**src/rtl/axi_reg_slice.sv**
```systemverilog
// axi_reg_slice: AXI channel register slice with selectable timing break.
//   MODE 0 = bypass, 1 = forward slice, 2 = backward (skid) slice,
//   3 = full slice (2-entry FIFO). Payload is opaque, DW bits wide.
// Optional feature macro: AXI_RS_FLUSH_EN adds a synchronous flush input
// that drops all held beats and refuses upstream beats while asserted.
//
// Handshake: a beat moves on a side when valid && ready are both high at a
// posedge of clk. A source keeps valid high with stable data until it sees
// ready; ready may depend combinationally on the other side only where noted
// (MODE 0 and the MODE 1 m_ready path), never on valid of the same side.
// occ reports the number of beats held in slice storage, which doubles as the
// externally visible state of the slice.

module axi_reg_slice #(
  parameter int DW   = 64,
  parameter int MODE = 3
) (
  input  logic          clk,
  input  logic          rst_n,
  input  logic [DW-1:0] m_data,
  input  logic          m_valid,
  output logic          m_ready,
  output logic [DW-1:0] s_data,
  output logic          s_valid,
  input  logic          s_ready,
`ifdef AXI_RS_FLUSH_EN
  input  logic          flush,
`endif
  output logic [1:0]    occ
);

  logic flush_i;

`ifdef AXI_RS_FLUSH_EN
  assign flush_i = flush;
`else
  assign flush_i = 1'b0;
`endif

  if (MODE == 0) begin : g_bypass
    // Pure wires; with flush held the channel is closed on both sides so a
    // beat can never be seen downstream without being taken upstream.
    assign s_data  = m_data;
    assign s_valid = m_valid & ~flush_i;
    assign m_ready = s_ready & ~flush_i;
    assign occ     = 2'd0;

  end else if (MODE == 1) begin : g_fwd
    logic          rvalid;
    logic [DW-1:0] rdata;

    assign s_valid = rvalid;
    assign s_data  = rdata;
    assign m_ready = (~rvalid | s_ready) & ~flush_i;
    assign occ     = {1'b0, rvalid};

    // Output register: load on upstream transfer, empty on downstream transfer.
    always_ff @(posedge clk) begin
      if (!rst_n) begin
        rvalid <= 1'b0;
        rdata  <= '0;
      end else if (flush_i) begin
        rvalid <= 1'b0;
      end else if (m_valid && m_ready) begin
        rvalid <= 1'b1;
        rdata  <= m_data;
      end else if (s_ready) begin
        rvalid <= 1'b0;
      end
    end

  end else if (MODE == 2) begin : g_skid
    logic          kvalid;
    logic [DW-1:0] kdata;

    // Ready is the inverse of the skid flop, so upstream never sees s_ready.
    assign m_ready = ~kvalid & ~flush_i;
    assign s_valid = kvalid | (m_valid & ~flush_i);
    assign s_data  = kvalid ? kdata : m_data;
    assign occ     = {1'b0, kvalid};

    // Skid register: catch the beat that arrives while downstream stalls.
    always_ff @(posedge clk) begin
      if (!rst_n) begin
        kvalid <= 1'b0;
        kdata  <= '0;
      end else if (flush_i) begin
        kvalid <= 1'b0;
      end else if (s_ready) begin
        kvalid <= 1'b0;
      end else if (m_valid && m_ready) begin
        kvalid <= 1'b1;
        kdata  <= m_data;
      end
    end

  end else begin : g_full
    logic [DW-1:0] mem [2];
    logic          wr_ptr;
    logic          rd_ptr;
    logic [1:0]    count;
    logic          push;
    logic          pop;

    // Both handshake outputs come straight from the count flops.
    assign s_valid = (count != 2'd0);
    assign m_ready = (count != 2'd2) & ~flush_i;
    assign s_data  = mem[rd_ptr];
    assign occ     = count;
    assign push    = m_valid & m_ready;
    assign pop     = s_valid & s_ready;

    // Two-entry FIFO; 1-bit pointers wrap naturally, count tracks fill level.
    always_ff @(posedge clk) begin
      if (!rst_n) begin
        mem[0] <= '0;
        mem[1] <= '0;
        wr_ptr <= 1'b0;
        rd_ptr <= 1'b0;
        count  <= 2'd0;
      end else if (flush_i) begin
        wr_ptr <= 1'b0;
        rd_ptr <= 1'b0;
        count  <= 2'd0;
      end else begin
        if (push) begin
          mem[wr_ptr] <= m_data;
          wr_ptr      <= ~wr_ptr;
        end
        if (pop) begin
          rd_ptr <= ~rd_ptr;
        end
        case ({push, pop})
          2'b10:   count <= count + 2'd1;
          2'b01:   count <= count - 2'd1;
          default: count <= count;
        endcase
      end
    end
  end

endmodule
```
**config.mk**
```make
export PLATFORM = asap7
export DESIGN_NAME = axi_reg_slice
export DESIGN_NICKNAME = d
export VERILOG_FILES = /design/src/rtl/axi_reg_slice.sv
export SDC_FILE = /design/constraint.sdc
export NUM_CORES = 1
export LEC_CHECK = 0
export ABC_AREA = 1
export BUFFER_PORTS_ARGS = -buffer_cell BUFx2_ASAP7_75t_R
export CAP_MARGIN = 10
export CORE_ASPECT_RATIO = 1.4
export CORE_UTILIZATION = 53
export CORNER = BC
export CTS_CLUSTER_DIAMETER = 40
export DETAILED_ROUTE_END_ITERATION = 8
export HOLD_SLACK_MARGIN = 10.0
export PLACE_DENSITY_LB_ADDON = 0.25
export SETUP_SLACK_MARGIN = 30.0
export SYNTH_ARGS = -nofsm -noshare
export SYNTH_HDL_FRONTEND = slang
export SYNTH_SLANG_ARGS = --single-unit
```
**constraint.sdc**
```tcl
# times in ps, capacitances in fF
create_clock -name clk -period 205 [get_ports clk]
set_input_delay 20.5 -clock clk [delete_from_list [all_inputs] [get_ports clk]]
set_output_delay 20.5 -clock clk [all_outputs]
set_load 2 [all_outputs]
```
**asap7_excerpts/config.mk**
```make
# Some lines of asap7/config.mk
# A value set with ?= is a default, which the design's own settings replace.
export DONT_USE_CELLS          = *x1p*_ASAP7* *xp*_ASAP7*
export DONT_USE_CELLS          += SDF* ICG*
export PLACE_DENSITY ?= 0.60
export MIN_ROUTING_LAYER       ?= M2
export MIN_CLK_ROUTING_LAYER   ?= M4
export MAX_ROUTING_LAYER       ?= M7
```
**asap7_excerpts/tech.lef**
```lef
# Some lines of asap7/lef/asap7_tech_1x_201209.lef
LAYER M2
  TYPE ROUTING ;
  DIRECTION HORIZONTAL ;
  WIDTH 0.018 ;
  PITCH 0.045 0.036 ;
END M2
LAYER M3
  TYPE ROUTING ;
  DIRECTION VERTICAL ;
  PITCH 0.036 ;
  WIDTH 0.018 ;
END M3
LAYER M4
  TYPE ROUTING ;
  DIRECTION HORIZONTAL ;
  PITCH 0.048 ;
  WIDTH 0.024 ;
END M4
LAYER M5
  TYPE ROUTING ;
  DIRECTION VERTICAL ;
  PITCH 0.048 ;
  WIDTH 0.024 ;
END M5
LAYER M6
  TYPE ROUTING ;
  DIRECTION HORIZONTAL ;
  PITCH 0.064 ;
  WIDTH 0.032 ;
END M6
LAYER M7
  TYPE ROUTING ;
  DIRECTION VERTICAL ;
  PITCH 0.064 ;
  WIDTH 0.032 ;
  TYPE ROUTING ;
  DIRECTION VERTICAL ;
END M7
# Some lines of asap7/lef/asap7sc7p5t_28_R_1x_220121a.lef
SITE asap7sc7p5t
  CLASS CORE ;
  SIZE 0.054 BY 0.270 ;
END asap7sc7p5t
```
**asap7_excerpts/setRC.tcl**
```tcl
# Some lines of asap7/setRC.tcl
# kohm/um and fF/um, for estimates until the routed wires are extracted.
set_layer_rc -layer M2 -resistance 4.62311E-02 -capacitance 1.84542E-01
set_layer_rc -layer M3 -resistance 3.63251E-02 -capacitance 1.53955E-01
set_layer_rc -layer M4 -resistance 2.03083E-02 -capacitance 1.89434E-01
set_layer_rc -layer M5 -resistance 1.93005E-02 -capacitance 1.71593E-01
set_layer_rc -layer M6 -resistance 1.18619E-02 -capacitance 1.76146E-01
set_layer_rc -layer M7 -resistance 1.25311E-02 -capacitance 1.47030E-01
set_wire_rc -signal -resistance 3.23151E-02 -capacitance 1.73323E-01
set_wire_rc -clock -resistance 5.13971E-02 -capacitance 1.44549E-01
```
**asap7_excerpts/cells.lib**
```liberty
/* An excerpt, not the whole library; the values are those that the flow read. Cells: for some kinds
   of gate, the type with the most instances after synthesis of run 1. Some cells of the worst setup
   path after layout of run 1 are included. Some of that path's arcs have their delay table, in
   full. Of an arc's conditions, only those that set its delay on the path are kept. Units and
   nominal conditions, the same in each file, are given once. Other cells, attributes and tables are
   omitted. */
/* asap7/lib/NLDM/asap7sc7p5t_AO_RVT_FF_nldm_211120.lib.gz */
library (asap7sc7p5t_AO_RVT_FF_nldm_211120) {
  delay_model : table_lookup;
  capacitive_load_unit (1,ff);
  leakage_power_unit : "1pW";
  time_unit : "1ps";
  voltage_unit : "1V";
  input_threshold_pct_fall : 50;
  input_threshold_pct_rise : 50;
  nom_temperature : 0;
  nom_voltage : 0.77;
  output_threshold_pct_fall : 50;
  output_threshold_pct_rise : 50;
  slew_lower_threshold_pct_fall : 10;
  slew_lower_threshold_pct_rise : 10;
  slew_upper_threshold_pct_fall : 90;
  slew_upper_threshold_pct_rise : 90;
  operating_conditions (PVT_0P77V_0C) {
    process : 1;
    temperature : 0;
    voltage : 0.77;
  }
  lu_table_template (delay_template_7x7_x1) {
    variable_1 : input_net_transition;
    variable_2 : total_output_net_capacitance;
  }
  cell (AO21x1_ASAP7_75t_R) {
    area : 0.08748;
    pin (Y) {
      direction : output;
      function : "(A1 * A2) + (B)";
      timing () {
        related_pin : "B";
        timing_sense : positive_unate;
        timing_type : combinational;
        when : "(!A1 * A2)";
        cell_rise (delay_template_7x7_x1) {
          index_1 ("5, 10, 20, 40, 80, 160, 320");
          index_2 ("0.72, 1.44, 2.88, 5.76, 11.52, 23.04, 46.08");
          values ( \
            "10.343, 12.4777, 16.3956, 24.0208, 39.1377, 69.298, 129.574", \
            "11.8318, 13.9384, 17.8686, 25.4949, 40.6422, 70.8095, 131.094", \
            "13.9533, 16.1035, 20.0729, 27.7224, 42.8609, 73.0289, 133.312", \
            "16.7949, 18.9545, 22.9151, 30.5959, 45.7958, 75.9679, 136.258", \
            "20.3276, 22.5761, 26.5879, 34.2678, 49.4493, 79.7124, 140.036", \
            "24.4726, 26.9243, 31.0385, 38.7229, 53.9251, 84.197, 144.622", \
            "28.6874, 31.5124, 35.9731, 43.7917, 58.9716, 89.3005, 149.705" \
          );
        }
      }
    }
    pin (A1) {
      direction : input;
      capacitance : 0.620008;
    }
    pin (A2) {
      direction : input;
      capacitance : 0.634173;
    }
    pin (B) {
      direction : input;
      capacitance : 0.634463;
    }
  }
}
/* asap7/lib/NLDM/asap7sc7p5t_INVBUF_RVT_FF_nldm_220122.lib.gz */
library (asap7sc7p5t_INVBUF_RVT_FF_nldm_211120) {
  lu_table_template (delay_template_7x7_x1) {
    variable_1 : input_net_transition;
    variable_2 : total_output_net_capacitance;
  }
  cell (BUFx6f_ASAP7_75t_R) {
    area : 0.1458;
    pin (Y) {
      direction : output;
      function : "A";
      timing () {
        related_pin : "A";
        timing_sense : positive_unate;
        timing_type : combinational;
        cell_fall (delay_template_7x7_x1) {
          index_1 ("5, 10, 20, 40, 80, 160, 320");
          index_2 ("2.88, 5.76, 11.52, 23.04, 46.08, 92.16, 184.32");
          values ( \
            "11.6621, 13.293, 16.0337, 20.8956, 30.1405, 48.369, 84.7359", \
            "13.3651, 14.9841, 17.745, 22.5971, 31.841, 50.0699, 86.4332", \
            "16.4406, 18.0847, 20.795, 25.6444, 34.9128, 53.1437, 89.5148", \
            "20.8547, 22.59, 25.426, 30.38, 39.6808, 57.9089, 94.2168", \
            "27.0463, 28.9333, 31.9833, 37.1106, 46.4456, 64.7215, 101.006", \
            "35.7222, 37.8226, 41.1084, 46.4533, 55.8543, 74.0139, 110.301", \
            "48.2373, 50.5824, 54.2681, 60.1279, 69.7688, 87.9994, 124.265" \
          );
        }
      }
    }
    pin (A) {
      direction : input;
      capacitance : 1.33316;
    }
  }
}
/* asap7/lib/NLDM/asap7sc7p5t_OA_RVT_FF_nldm_211120.lib.gz */
library (asap7sc7p5t_OA_RVT_FF_nldm_211120) {
  cell (OAI21x1_ASAP7_75t_R) {
    area : 0.11664;
    leakage_power () {
      value : 91.5746;
    }
    pin (Y) {
      direction : output;
      function : "(!A1 * !A2) + (!B)";
    }
    pin (A1) {
      direction : input;
      capacitance : 1.23921;
    }
    pin (A2) {
      direction : input;
      capacitance : 1.07892;
    }
    pin (B) {
      direction : input;
      capacitance : 1.37889;
    }
  }
}
/* asap7/lib/NLDM/asap7sc7p5t_SIMPLE_RVT_FF_nldm_211120.lib.gz */
library (asap7sc7p5t_SIMPLE_RVT_FF_nldm_250407) {
  lu_table_template (delay_template_7x7) {
    variable_1 : input_net_transition;
    variable_2 : total_output_net_capacitance;
  }
  cell (NAND2x1_ASAP7_75t_R) {
    area : 0.08748;
    cell_leakage_power : 73.0228;
    leakage_power () {
      value : 73.0228;
    }
    pin (Y) {
      direction : output;
      function : "(!A) + (!B)";
    }
    pin (A) {
      direction : input;
      capacitance : 1.07898;
    }
    pin (B) {
      direction : input;
      capacitance : 1.08055;
    }
  }
  cell (NOR2x1_ASAP7_75t_R) {
    area : 0.08748;
    pin (Y) {
      direction : output;
      function : "(!A * !B)";
      timing () {
        related_pin : "B";
        timing_sense : negative_unate;
        timing_type : combinational;
        cell_rise (delay_template_7x7) {
          index_1 ("5, 10, 20, 40, 80, 160, 320");
          index_2 ("0.72, 1.44, 2.88, 5.76, 11.52, 23.04, 46.08");
          values ( \
            "5.97304, 7.93538, 11.7201, 19.1487, 33.8854, 63.3077, 122.093", \
            "7.35075, 9.4301, 13.2457, 20.7021, 35.4657, 64.9064, 123.721", \
            "9.11875, 11.9025, 16.3684, 23.8618, 38.6546, 68.128, 126.977", \
            "11.4874, 15.1058, 20.9371, 30.0901, 45.1159, 74.5354, 133.43", \
            "14.5919, 19.3293, 27.0275, 39.0425, 57.5385, 87.6138, 146.398", \
            "18.7822, 24.9336, 34.8863, 50.7146, 75.1764, 112.421, 172.605", \
            "24.3169, 32.3296, 45.2711, 65.9873, 98.0907, 147.468, 222.148" \
          );
        }
      }
    }
    pin (A) {
      direction : input;
      capacitance : 1.08944;
    }
    pin (B) {
      direction : input;
      capacitance : 1.10419;
    }
  }
}
/* asap7/lib/NLDM/asap7sc7p5t_SEQ_RVT_FF_nldm_220123.lib */
library (asap7sc7p5t_SEQ_RVT_FF_nldm_220123) {
  cell (DFFHQNx1_ASAP7_75t_R) {
    area : 0.2916;
    leakage_power () {
      value : 150.698;
    }
    pin (QN) {
      direction : output;
      function : "IQN";
    }
    pin (CLK) {
      direction : input;
      capacitance : 0.52201;
    }
    pin (D) {
      direction : input;
      capacitance : 0.62135;
    }
    ff (IQN,IQNN) {
      clocked_on : "CLK";
      next_state : "!D";
    }
  }
}
```
# Word level (Yosys, flattened, before mapping)
# Memory sizes are Yosys's and may differ from the RTL's. A register that Yosys moved wholly into a read port is not among the register bits.
# Cells that the tools add are included.
[totals] ram_bits=128 mem_count=1 output_inout_bits=68 in_bits=68 register_bits=4
[memory_table] name="g_full.mem" depth=2 word_bits=64 rd=1 rd_ports_with_merged_regs=1 write_ports=2 line_no="98" rtl="logic [DW-1:0] mem [2];"
[classes] eq_ne=3 reduce_logical=3 n_mux=10 add_sub_neg=2 bitwise=4
[op_table] cell="64-bit 2-to-1 mux" n=1
[op_table] cell="64-bit OR reduction" n=1
[op_table] cell="1-bit 2-to-1 mux" n=8
[op_table] cell="2-bit case mux with 2 select lines" n=1
[op_table] cell="2-bit nonzero test" n=2
[op_table] cell="2-bit by 1-bit adder with 2-bit output, second input constant" n=1
[op_table] cell="1-bit bitwise AND" n=2
[op_table] cell="2-bit by 1-bit == test with 1-bit output, second input constant" n=1
[op_table] cell="2-bit == test, second input constant" n=1
[op_table] cell="2-bit != test, second input constant" n=1
[op_table] cell="1-bit inverter" n=2
[op_table] cell="2-bit by 1-bit subtractor with 2-bit output, second input constant" n=1

# Longest topological paths before layout
# Gate-level depths: netlist of run 1.
[depth] ltp_word=7 mapped_depth=8

# Worst setup path before layout of run 1
# OpenSTA, ideal clock, no wires.
[synth_path] kind="flip-flop to flip-flop" start="register g_full.count[1], in the netlist occ[1]" end="memory g_full.mem[0][10]" arrival_ps=156.5 t_required_ps=189.6 slack_ps=33.1 n_path_buf=2 stages_incl_launch_ff=8 synth_period_minus_slack_ps=171.9 cell_sequence="DFFHQNx1 > INVx3 > AOI21x1 > AOI21x1 > BUFx3 > BUFx2 > NAND2x1 > NAND2x2"
[synth_rtl] element="start: declaration" line_no="101" rtl="logic [1:0] count;"
[synth_rtl] element="start signal: assignment" line_no="134" rtl="2'b10: count <= count + 2'd1;"
[synth_rtl] element="start signal: assignment" line_no="135" rtl="2'b01: count <= count - 2'd1;"
[synth_rtl] element="start signal: assignment" line_no="136" rtl="default: count <= count;"
[synth_rtl] element="end: declaration" line_no="98"

# Use of the excerpt's cells after synthesis of run 1
[synth_cells_by_type] lib_cell="DFFHQNx1" n=133 area_um2=38.783
[synth_cells_by_type] lib_cell="NAND2x1" n=84 area_um2=7.348
[synth_cells_by_type] lib_cell="OAI21x1" n=67 area_um2=7.815
[synth_cells_by_type] lib_cell="AO21x1" n=66 area_um2=5.774
[synth_cells_by_type] lib_cell="NOR2x1" n=66 area_um2=5.774
[synth_cells_by_type] lib_cell="BUFx6f" n=5 area_um2=0.729
[synth_cells_by_type] lib_cell="types not in the excerpt (17)" n=312 area_um2=44.177
[synth_cells_by_type] lib_cell="total" n=733 area_um2=110.400

# Cell delays on the worst setup path of the routed design of run 1
# Extracted parasitics: loads include the wires, and delays are computed at the effective capacitance, not at the whole load.
[layout_path_start] kind="flip-flop to output port" launch_clk_at_ps=62.9
[layout_arcs] lib_cell="DFFHQNx3" arc="CLK -> QN" edges="rise -> fall" input_wire_delay_ps=0.0 input_slew_ps=11.2 load_cap_fF=4.98 cell_delay_ps=54.8 out_arrival_ps=117.8
[layout_arcs] lib_cell="BUFx6f" arc="A -> Y" edges="fall -> fall" input_wire_delay_ps=0.3 input_slew_ps=26.5 load_cap_fF=5.25 cell_delay_ps=19.2 out_arrival_ps=137.2
[layout_arcs] lib_cell="BUFx24" arc="A -> Y" edges="fall -> fall" input_wire_delay_ps=0.1 input_slew_ps=8.6 load_cap_fF=27.91 cell_delay_ps=20.2 out_arrival_ps=157.6
[layout_arcs] lib_cell="NOR2x1" arc="B -> Y" edges="fall -> rise" input_wire_delay_ps=6.9 input_slew_ps=27.7 load_cap_fF=0.97 cell_delay_ps=11.1 out_arrival_ps=175.6
[layout_arcs] lib_cell="AO21x1" arc="B -> Y" edges="rise -> rise" input_wire_delay_ps=0.1 input_slew_ps=14.1 load_cap_fF=1.26 cell_delay_ps=14.2 out_arrival_ps=189.9
[layout_arcs] lib_cell="BUFx2" arc="A -> Y" edges="rise -> rise" input_wire_delay_ps=0.2 input_slew_ps=11.0 load_cap_fF=2.26 cell_delay_ps=15.9 out_arrival_ps=206.0
[layout_path_end] arrival_ps=206.2 t_required_ps=184.5 slack_ps=-21.7

==> results of run 1 <==
==> sequential cells by signal (all words and copies together) (netlist names), named ones only <==
register and count:
g_full.mem 128, g_full.rd_ptr 1, g_full.wr_ptr 1, occ 2
==> cell type report <==
class / count / share of cell area (%)
Timing Repair Buffer: 416 / 25.3
Sequential cell: 133 / 24.6
Clock inverter: 8 / 0.407
Multi-Input combinational cell: 474 / 42.1
Inverter: 69 / 2.00
Tap cell: 124 / 2.29
Clock buffer: 24 / 3.31
==> per-stage QoR <==
stage | cell area [µm²] | instances
final | 158 | 1248
after global routing | 158 | 1248
after CTS | 149 | 1222
after detailed placement | 121 | 954
after global placement | 121 | 954
after floorplan | 110 | 733
==> worst max-delay path: stages, from the launching register on <==
cell and delay, ps:
DFFHQNx3 55, BUFx6f 19, BUFx24 20, NOR2x1 11, AO21x1 14, BUFx2 16
==> metal layers <==
metal  GRT usage [%]  part of all wire [%]
M3              26.4                    55
M2              22.9                    33
M6                 0                     0
M4              2.95                   7.2
M5              3.89                   4.4
M7                 0                     0
==> cell usage after synthesis (all sizes together) <==
cell type  instances
AND2               3
NOR2              67
DFFHQN           133
OR4                1
NAND2            133
AOI21              5
NAND3            128
OAI21             67
OA21               2
AO21              67
BUF               58
INV               69
==> layout by cell type, fill, tap and decap left out, drive strengths merged <==
cell type / instances
AOI21: 5
OR4: 1
OAI21: 67
NAND3: 128
AO21: 67
AND2: 3
BUF: 440
DFFHQN: 133
INV: 77
NAND2: 133
OA21: 2
NOR2: 68
==> what timing repair did <==
| action | CTS | global route |
|---|---|---|
| gates resized for setup | 65 | 124 |
| endpoints found under the hold margin | 132 | 17 |
| setup buffers | 15 | 9 |
| endpoints found under the setup margin | 129 | 193 |
| hold buffers | 204 | 12 |
| cloned | 17 | 5 |
| pin swaps | 18 | 57 |
==> report_power, final <==
group	total, W	switching, W	internal [W]
registers	0.00110	0.0000369	0.00107
clock network	0.00117	0.000433	0.000739
logic	0.000828	0.000446	0.000382
total	0.00310	0.000916	0.00219
==> worst min path at each step <==
| stage | to | cells after the start | slack, ps |
|---|---|---|---|
| 4_1_cts | occ[0] | 4 | -11 |
| 6_report | g_full.mem[1][28] | 6 | 12 |
| 3_5_place_dp | g_full.mem[1][10] | 1 | 36 |
| 2_1_floorplan | g_full.mem[0][36] | 2 | 24 |
| 3_3_place_gp | g_full.mem[1][16] | 1 | 36 |
| 5_1_grt | g_full.mem[1][53] | 6 | 10 |
==> logic make-up after synthesis <==
kind of cell,after synthesis
simple gates,332
flops,133
compound gates,141
buf+inv,127
==> summary.txt, run 1 <==
Status
  – Status: complete, but fails checks
  – Failing checks: setup timing

STA
  – Slew margin rel.: between 50% and 60%
  – Slew Limit Fails: 0
  – Setup TNS after final layout: -1118 ps
  – Measured slew at the worst slew-check pin: around 130 ps
  – Hold Slack: 12.3 ps
  – FMAX: 4410 MHz
  – Final period util: 111%
  – Skew final: 5.43 ps
  – Final Hold Fails: 0
  – Unrepaired setup endpoints after global routing: yes
  – Min cycle time layout: around 230 ps
  – PnR worst setup slack: -21.7 ps
  – Final setup violating endpoints: 64

Worst setup path
  – R2r startpoint: occ[1]
  – R2R Path End: g_full.mem[1][61]
  – Worst path required time: roughly 180 ps
  – End of the critical path: s_data[38]
  – Startpoint type of the worst setup path: flop
  – Reg2reg path depth: 7
  – Arrival time at the worst endpoint: approximately 210 ps
  – Critical path type: flop to output pin
  – CP max FO: 15
  – Internal reg-to-reg setup slack: 18 ps
  – CP endpoint kind: output pin

Detailed routing
  – Final Routed Wirelength: about 2600 µm
  – WL M3: about 1500 µm
  – Vias: roughly 8000
  – 1st-pass router iterations: 4
  – Iteration-0 DRC Markers: approximately 130
  – M2 Routed Length: 876 µm
  – M4 wire len: ~190 µm
  – # DRC: 0
  – Detail Route Antenna Nets: 0
  – Average wire per standard cell: ~2.1 µm
  – Vias per cell: 6.44

Final layout
  – Share of cells above drive strength 1: between 50% and 60%
  – Number of diodes: 0
  – Fillcell total: a little under 800
  – Sequential cell area: 38.8 µm²
  – Finished Core Util: 77.5%
  – Multi-input gate area in the final layout: 66.4 µm²
  – Area Overhead vs Synth: 42.8%
  – Nets: 1179

Pwr
  – Max VDD drop: just over 9 mV
  – Leak pwr: between 100 and 150 nW
  – Cell Pwr Density: roughly 20000 nW/µm²
  – Overall Power: about 0.0031 W

Clocking
  – Clk root buf: BUFx4
  – Worst-skew pair later-pin latency: roughly 64 ps
  – H-tree depth: 4
  – Total CTS buffers: 17
  – Clock buffer depth: 2
  – Clock transition at path regs: 11 ps
  – CTS tree: built
  – CTS sink cnt: roughly 130

Synthesis
  – Cell variety after synth: 23
  – Area share of the largest cell type after synthesis: between 30% and 40%
  – Cell Area, Synth: 110 µm²
  – Main combinational cell family by area after synthesis: simple AND/OR/NAND/NOR gates
  – Mapped Cells: between 700 and 800
  – Simple-Gate Fraction of Synth Area: a little over two fifths
  – XOR/XNOR Fraction of Synth Area: 0%
  – Post-synthesis compound-gate area fraction: 13.1%
  – Flops & latches, synth: ~130
  – Net count after synthesis: between 800 and 900
  – Register area share after synthesis: 35.1%
  – Leading post-synthesis cells by cell area: DFFHQNx1 (35%), NAND3x2 (13%), NAND3x1 (11%), OAI21x1 (7.1%), NAND2x1 (6.7%)
  – Synth area leader: DFFHQNx1
  – Synth Area per Inst: 0.151 µm²
  – Post-synthesis adder-cell area fraction: 0%
  – Synth warn: 1

Global route
  – Total track usage: between 10% and 20%
  – First-pass GRT wire length: about 4000 µm
  – Largest net degree at the start of global routing: between 40 and 50
  – Vias in the first global route: between 8000 and 9000
  – Total gr overflow: 0

Die
  – # IOs: about 140
  – Die X: 14.2 µm
  – Core Region: slightly above 200 µm²
  – Chip height: 19.1 µm
  – Row count: 62
  – Starting Density: 54.3%
  – Die Area: roughly 270 µm²

Placement
  – Setup slack at placement: about 16 ps
  – Hpwl dp: around 1400 µm
  – Routability Congestion: around 0.54
  – Buffers on Ports: 135

Worst hold path
  – Worst hold path startpoint: m_data[28]
  – Hold Path Class: input pin to flop

Run
  – Max_cap viols: 0
(Power assumes the default switching activity.)
==> run 2: changes to the inputs <==
Settings changed: CORE_ASPECT_RATIO 1.4 to 0.9, TNS_END_PERCENT set to 1.
==> run 2 against run 1 <==
Against the previous run:
- the run still ends with setup timing unresolved
- utilization is 5.4 points lower
- sequential share of layout area increased by 1.7 points
- critical path type is now flop to flop
- non-clock buffer count decreased by 44
- highest routed layer unchanged
- critical endpoint is now g_full.mem[1][6]
- combinational power fell by 13%
- via count decreased by 6.5%
==> summary.txt, run 2 (same netlist as run 1, synthesis figures left out) <==
Status
  – Status: complete, but fails checks (unchanged)
  – Failing checks: setup timing (unchanged)

Clocking
  – Worst-skew pair later-pin latency: 61 ps (was 64 ps)
  – Clk root buf: BUFx4 (unchanged)
  – H-tree depth: 4 (unchanged)
  – CTS tree: built (unchanged)
  – Clock buffer depth: 2 (unchanged)
  – Total CTS buffers: 17 (unchanged)
  – Clock transition at path regs: 11 ps (about the same)
  – CTS sink cnt: 133 (unchanged)

Global route
  – First-pass GRT wire length: 3740 µm (was 3970 µm)
  – Total gr overflow: 0 (unchanged)
  – Vias in the first global route: 7828 (was 8229)
  – Total track usage: 10.7% (was 11.6%)
  – Largest net degree at the start of global routing: 65 (was 46)

Final layout
  – Most flop-heavy register: g_full.mem (unchanged)
  – Max FFs per register: 128 (unchanged)
  – Fillcell total: 863 (was 788)
  – Area Overhead vs Synth: 33.8% (was 42.8%)
  – Number of diodes: 0 (unchanged)
  – Nets: 1134 (was 1179)
  – Leading cell type in the layout, fill and taps excluded: BUFx2 (unchanged)
  – Finished Core Util: 72.1% (was 77.5%)
  – Commonest cells after routing, fill and taps aside: BUFx2 (317), DFFHQNx1 (130), NAND2x2 (112) (was BUFx2 (298), DFFHQNx1 (131), NAND2x2 (95))
  – Share of cells above drive strength 1: 54.0% (was 55.2%)
  – Post-route insts no fill: 1176 (was 1248)

Worst setup path
  – CP max stage delay: 52 ps (was 55 ps)
  – Worst path required time: 262 ps (was 185 ps)
  – CP top delay family: flip-flops (was buffers and inverters)
  – CP max FO: 64 (was 15)
  – WP buf/inv: 2 (was 3)
  – CP endpoint kind: flop (was output pin)
  – Worst-path cell chain: INVx3, AOI21x1, BUFx24, NAND3x1, OAI21x1 (was BUFx6f, BUFx24, NOR2x1, AO21x1, BUFx2)
  – Critical path type: flop to flop (was flop to output pin)
  – CP max-delay cell: DFFHQNx2 (was DFFHQNx3)
  – Arrival time at the worst endpoint: 293 ps (was 206 ps)
  – Startpoint type of the worst setup path: flop (unchanged)

Detailed routing
  – Vias per cell: 6.39 (was 6.44)
  – Detail Route Antenna Nets: 0 (unchanged)
  – Vias: 7520 (was 8040)
  – Final Routed Wirelength: 2290 µm (was 2640 µm)
  – Iteration-0 DRC Markers: 95 (was 129)
  – 1st-pass router iterations: 4 (unchanged)
  – Average wire per standard cell: 1.95 µm (was 2.12 µm)
  – # DRC: 0 (unchanged)

Die
  – Die Area: 270 µm² (was 271 µm²)
  – Starting Density: 53.9% (was 54.3%)
  – Chip height: 15.7 µm (was 19.1 µm)
  – Core Region: 205 µm² (was 203 µm²)
  – Die X: 17.2 µm (was 14.2 µm)
  – Row count: 50 (was 62)
  – # IOs: 136 (unchanged)

STA
  – Skew final: 3.42 ps (was 5.43 ps)
  – Slew margin rel.: 37.6% (was 58.7%)
  – PnR worst setup slack: -31.3 ps (was -21.7 ps)
  – Final Hold Fails: 0 (unchanged)
  – Min cycle time layout: 236 ps (was 227 ps)
  – Final setup violating endpoints: 99 (was 64)
  – Measured slew at the worst slew-check pin: 200 ps (was 132 ps)
  – Unrepaired setup endpoints after global routing: yes (unchanged)
  – FMAX: 4230 MHz (was 4410 MHz)
  – Final period util: 115% (was 111%)
  – Slew Limit Fails: 0 (unchanged)
  – Hold Slack: 13.7 ps (was 12.3 ps)

Pwr
  – Max VDD drop: 7.03 mV (was 9.07 mV)
  – Leak pwr: 99.2 nW (was 109 nW)
  – Overall Power: 0.00282 W (was 0.00310 W)
  – Cell Pwr Density: 19100 nW/µm² (was 19700 nW/µm²)

Placement
  – Buffers on Ports: 135 (unchanged)
  – Hpwl dp: 1410 µm (about the same)
  – Setup slack at placement: 18.4 ps (was 15.7 ps)
  – Routability Congestion: 0.535 (was 0.544)
  – Placed insts: 938 (was 954)

Run
  – Max_cap viols: 0 (unchanged)

Worst hold path
  – Hold Path Class: input pin to flop (unchanged)
-- run 2: changes by cell type in the layout (fill, tap and decap cells not counted), sizes merged --
cell,before,now
INV,77,71
NOR2,68,67
BUF,440,399
-- run 2: final timing paths --
check | start | end | slack [ps] | depth (start not counted)
worst max-delay path | occ[1] | g_full.mem[1][6] | -31 | 5
worst min-delay path | m_valid | occ[0] | 14 | 6
worst max register to register | occ[1] | g_full.mem[1][6] | -31 | 5
worst min register to register | g_full.mem[1][55] | g_full.mem[1][55] | 36 | 1
-- run 2: worst min-delay path: stages --
cell and delay [ps]:
BUFx2 11, BUFx2 16, OAI21x1 10, NAND2x1 9, OAI21x1 9, NOR2x1 7
-- run 2: power breakdown --
| part | leakage [nW] | internal [W] | switching (W) |
|---|---|---|---|
| clock | 4.33 | 0.000606 | 0.000385 |
| combinational | 73.0 | 0.000304 | 0.000416 |
| sequential | 21.9 | 0.00107 | 0.0000368 |
| total | 99.2 | 0.00198 | 0.000838 |
-- run 2: area by class of cell --
type | count | area [µm²] | area share [%]
multi-input combinational | 473 | 66.2 | 44.8
sequential | 133 | 38.8 | 26.3
clock buffer | 27 | 4.64 | 3.14
timing repair buffer | 372 | 31.9 | 21.6
inverter | 69 | 3.13 | 2.12
tap | 100 | 2.92 | 1.97
clock inverter | 2 | 0.146 | 0.0987
-- run 2: metrics by stage --
stage,area (µm²),TNS [ps]
CTS,143,-726
global route,148,-2184
finish,148,-1653
detailed placement,122,0
global placement,122,0
floorplan,110,0
-- run 2: repair_timing --
| item | CTS | global route |
|---|---|---|
| endpoints found under the setup margin | 181 | 192 |
| cloned | 2 | 3 |
| hold endpoints to repair | 133 | 7 |
| hold buffers | 195 | 5 |
| setup buffers | 2 | 2 |
| pin swaps | 63 | 144 |
| resized for setup | 24 | 74 |
-- run 2: per-layer routing --
metal  vias to the layer above  track usage (%)  wire length [µm]
M6                           0                0                 0
M4                          83             2.84               163
M1                        2977                -                 -
M5                           0             3.03                83
M2                        4095             22.8               854
M3                         365             23.0              1190
M7                           -                0                 0
==> run 3: changes to the inputs <==
Settings changed: CORE_ASPECT_RATIO 0.9 to 0.8.
==> run 3 against run 2 <==
Against the previous run:
- the flow still finishes with violations (setup timing)
- critical path depth rose by 1
- sequential power barely moved
- setup slack worse by 0.45 ps
- sequential share of layout area shrank 0.37 points
- combinational power up 2%
- critical path type unchanged
- critical endpoint is now g_full.mem[1][53]
- largest power group is now the clock network
- highest routed layer unchanged
==> summary.txt, run 3 (same netlist as run 1, synthesis figures left out) <==
Die
  – Core Region: 204 µm² (was 205 µm²)
  – Die Area: 270 µm² (about the same)
  – Starting Density: 54.1% (was 53.9%)
  – Row count: 47 (was 50)
  – Die X: 18.1 µm (was 17.2 µm)
  – Chip height: 14.9 µm (was 15.7 µm)
  – # IOs: 136 (unchanged)

Detailed routing
  – WL M3: 1230 µm (was 1190 µm)
  – Iteration-0 DRC Markers: 99 (was 95)
  – Vias: 7834 (was 7520)
  – Vias per cell: 6.62 (was 6.39)
  – Detail Route Antenna Nets: 0 (unchanged)
  – M4 wire len: 219 µm (was 163 µm)
  – Average wire per standard cell: 2.04 µm (was 1.95 µm)
  – 1st-pass router iterations: 4 (unchanged)
  – M2 Routed Length: 876 µm (was 854 µm)
  – # DRC: 0 (unchanged)
  – Final Routed Wirelength: 2410 µm (was 2290 µm)

Final layout
  – Commonest cells after routing, fill and taps aside: BUFx2 (306), DFFHQNx1 (130), NAND2x2 (71) (was BUFx2 (317), DFFHQNx1 (130), NAND2x2 (112))
  – Number of diodes: 0 (unchanged)
  – Area Overhead vs Synth: 35.7% (was 33.8%)
  – Fillcell total: 871 (was 863)
  – Nets: 1144 (was 1134)
  – Leading cell type in the layout, fill and taps excluded: BUFx2 (unchanged)
  – Max FFs per register: 128 (unchanged)
  – Share of cells above drive strength 1: 51.8% (was 54.0%)
  – Finished Core Util: 73.4% (was 72.1%)
  – Most flop-heavy register: g_full.mem (unchanged)

STA
  – Slew margin rel.: 38.1% (was 37.6%)
  – Min cycle time layout: 237 ps (was 236 ps)
  – Measured slew at the worst slew-check pin: 198 ps (was 200 ps)
  – Slew Limit Fails: 0 (unchanged)
  – PnR worst setup slack: -31.8 ps (was -31.3 ps)
  – Final Hold Fails: 0 (unchanged)
  – Final period util: 116% (was 115%)
  – FMAX: 4220 MHz (was 4230 MHz)
  – Unrepaired setup endpoints after global routing: yes (unchanged)
  – Final setup violating endpoints: 127 (was 99)
  – Setup TNS after final layout: -1729 ps (was -1653 ps)
  – Skew final: 4.24 ps (was 3.42 ps)

Clocking
  – CTS sink cnt: 133 (unchanged)
  – Clock transition at path regs: 12 ps (was 11 ps)
  – H-tree depth: 4 (unchanged)
  – CTS tree: built (unchanged)
  – Clk root buf: BUFx4 (unchanged)
  – Total CTS buffers: 17 (unchanged)
  – Worst-skew pair later-pin latency: 63 ps (was 61 ps)
  – Clock buffer depth: 2 (unchanged)

Global route
  – Largest net degree at the start of global routing: 65 (unchanged)
  – Total gr overflow: 0 (unchanged)
  – Total track usage: 10.8% (was 10.7%)
  – First-pass GRT wire length: 3780 µm (was 3740 µm)
  – Vias in the first global route: 7810 (was 7828)

Worst setup path
  – CP max FO: 64 (unchanged)
  – Startpoint type of the worst setup path: flop (unchanged)
  – Worst path required time: 266 ps (was 262 ps)
  – Arrival time at the worst endpoint: 298 ps (was 293 ps)
  – CP endpoint kind: flop (unchanged)
  – Critical path type: flop to flop (unchanged)

Pwr
  – Leak pwr: 101 nW (was 99.2 nW)
  – Clock share of power: 40.0% (was 35.2%)
  – Max VDD drop: 12.3 mV (was 7.03 mV)
  – Psw: 0.000909 W (was 0.000838 W)
  – Seq pwr share: 36.0% (was 39.2%)
  – Logic pwr share: 24.0% (was 25.6%)
  – Sw Ratio: 29.8% (about the same)
  – Cell Pwr Density: 20400 nW/µm² (was 19100 nW/µm²)
  – Internal power: 0.00215 W (was 0.00198 W)

Status
  – Status: complete, but fails checks (unchanged)
  – Failing checks: setup timing (unchanged)

Placement
  – Hpwl dp: 1430 µm (was 1410 µm)
  – Routability Congestion: 0.540 (was 0.535)
  – Buffers on Ports: 135 (unchanged)

Run
  – Max_cap viols: 0 (unchanged)

Worst hold path
  – Hold Path Class: input pin to flop (unchanged)
-- run 3: cell types whose count changed in the layout (fill, tap and decap cells not counted), moves of 7 or more --
cell,delta
NAND3x1,-15
BUFx12f,+7
BUFx2,-11
NAND2x1,+41
NAND2x2,-41
BUFx3,+12
NAND3x2,+15
-- run 3: worst paths after layout --
kind	slack, ps	to	startpoint	depth (start not counted)
hold reg to reg	36	g_full.mem[1][29]	g_full.mem[1][29]	1
setup reg to reg	-32	g_full.mem[1][53]	occ[1]	6
setup / recovery	-32	g_full.mem[1][53]	occ[1]	6
hold / removal	13	g_full.mem[0][59]	m_data[59]	6
-- run 3: repair_timing --
| action | 4_1_cts | 5_1_grt |
|---|---|---|
| setup endpoints to repair | 133 | 195 |
| pin swaps | 15 | 48 |
| hold buffers | 195 | 16 |
| hold endpoints to repair | 133 | 18 |
| cloned | 7 | 1 |
| setup buffers | 4 | 0 |
| gates resized for setup | 68 | 43 |
-- run 3: critical path, stage by stage (launching register included) --
cell and delay (ps):
DFFHQNx2 52, INVx3 16, AOI21x1 17, BUFx24 28, NAND3x2 37, BUFx3 19
OAI21x1 7
-- run 3: area by class of cell --
class                           count  area, µm²  area share, %
Multi-Input combinational cell    473       65.5           43.7
Timing Repair Buffer              382       33.5           22.3
Inverter                           69       3.13           2.09
Sequential cell                   133       38.8           25.9
Clock buffer                       22       5.23           3.49
Tap cell                           94       2.74           1.83
Clock inverter                     10      0.919          0.613
-- run 3: power by group through the flow --
stage	Combinational, W	Clock (W)	Sequential (W)
floorplan	0.000424	0	0.00112
global placement	0.000548	0	0.00113
detailed placement	0.000553	0	0.00113
CTS	0.000695	0.00123	0.00110
global route	0.000760	0.00126	0.00110
finish	0.000733	0.00122	0.00110
-- run 3: per-stage QoR --
stage	hold WS, ps	area (µm²)	setup slack (ps)	total power [W]	cells
after floorplan	24.2	110	33.1	0.00155	733
after global placement	35.9	121	26.0	0.00168	928
after detailed placement	36.3	121	21.0	0.00168	928
after CTS	-18.7	145	-16.5	0.00302	1166
after global routing	11.5	150	-37.8	0.00312	1183
final	13.4	150	-31.8	0.00306	1183
-- run 3: metal layers --
metal  up-vias  GRT usage (%)  share of wire [%]
M7           -              0                  0
M6           0              0                  0
M5           0           3.29                3.6
M4          90           3.40                9.1
M3         417           22.0                 51
M2        4345           24.1                 36
M1        2982              -                  -
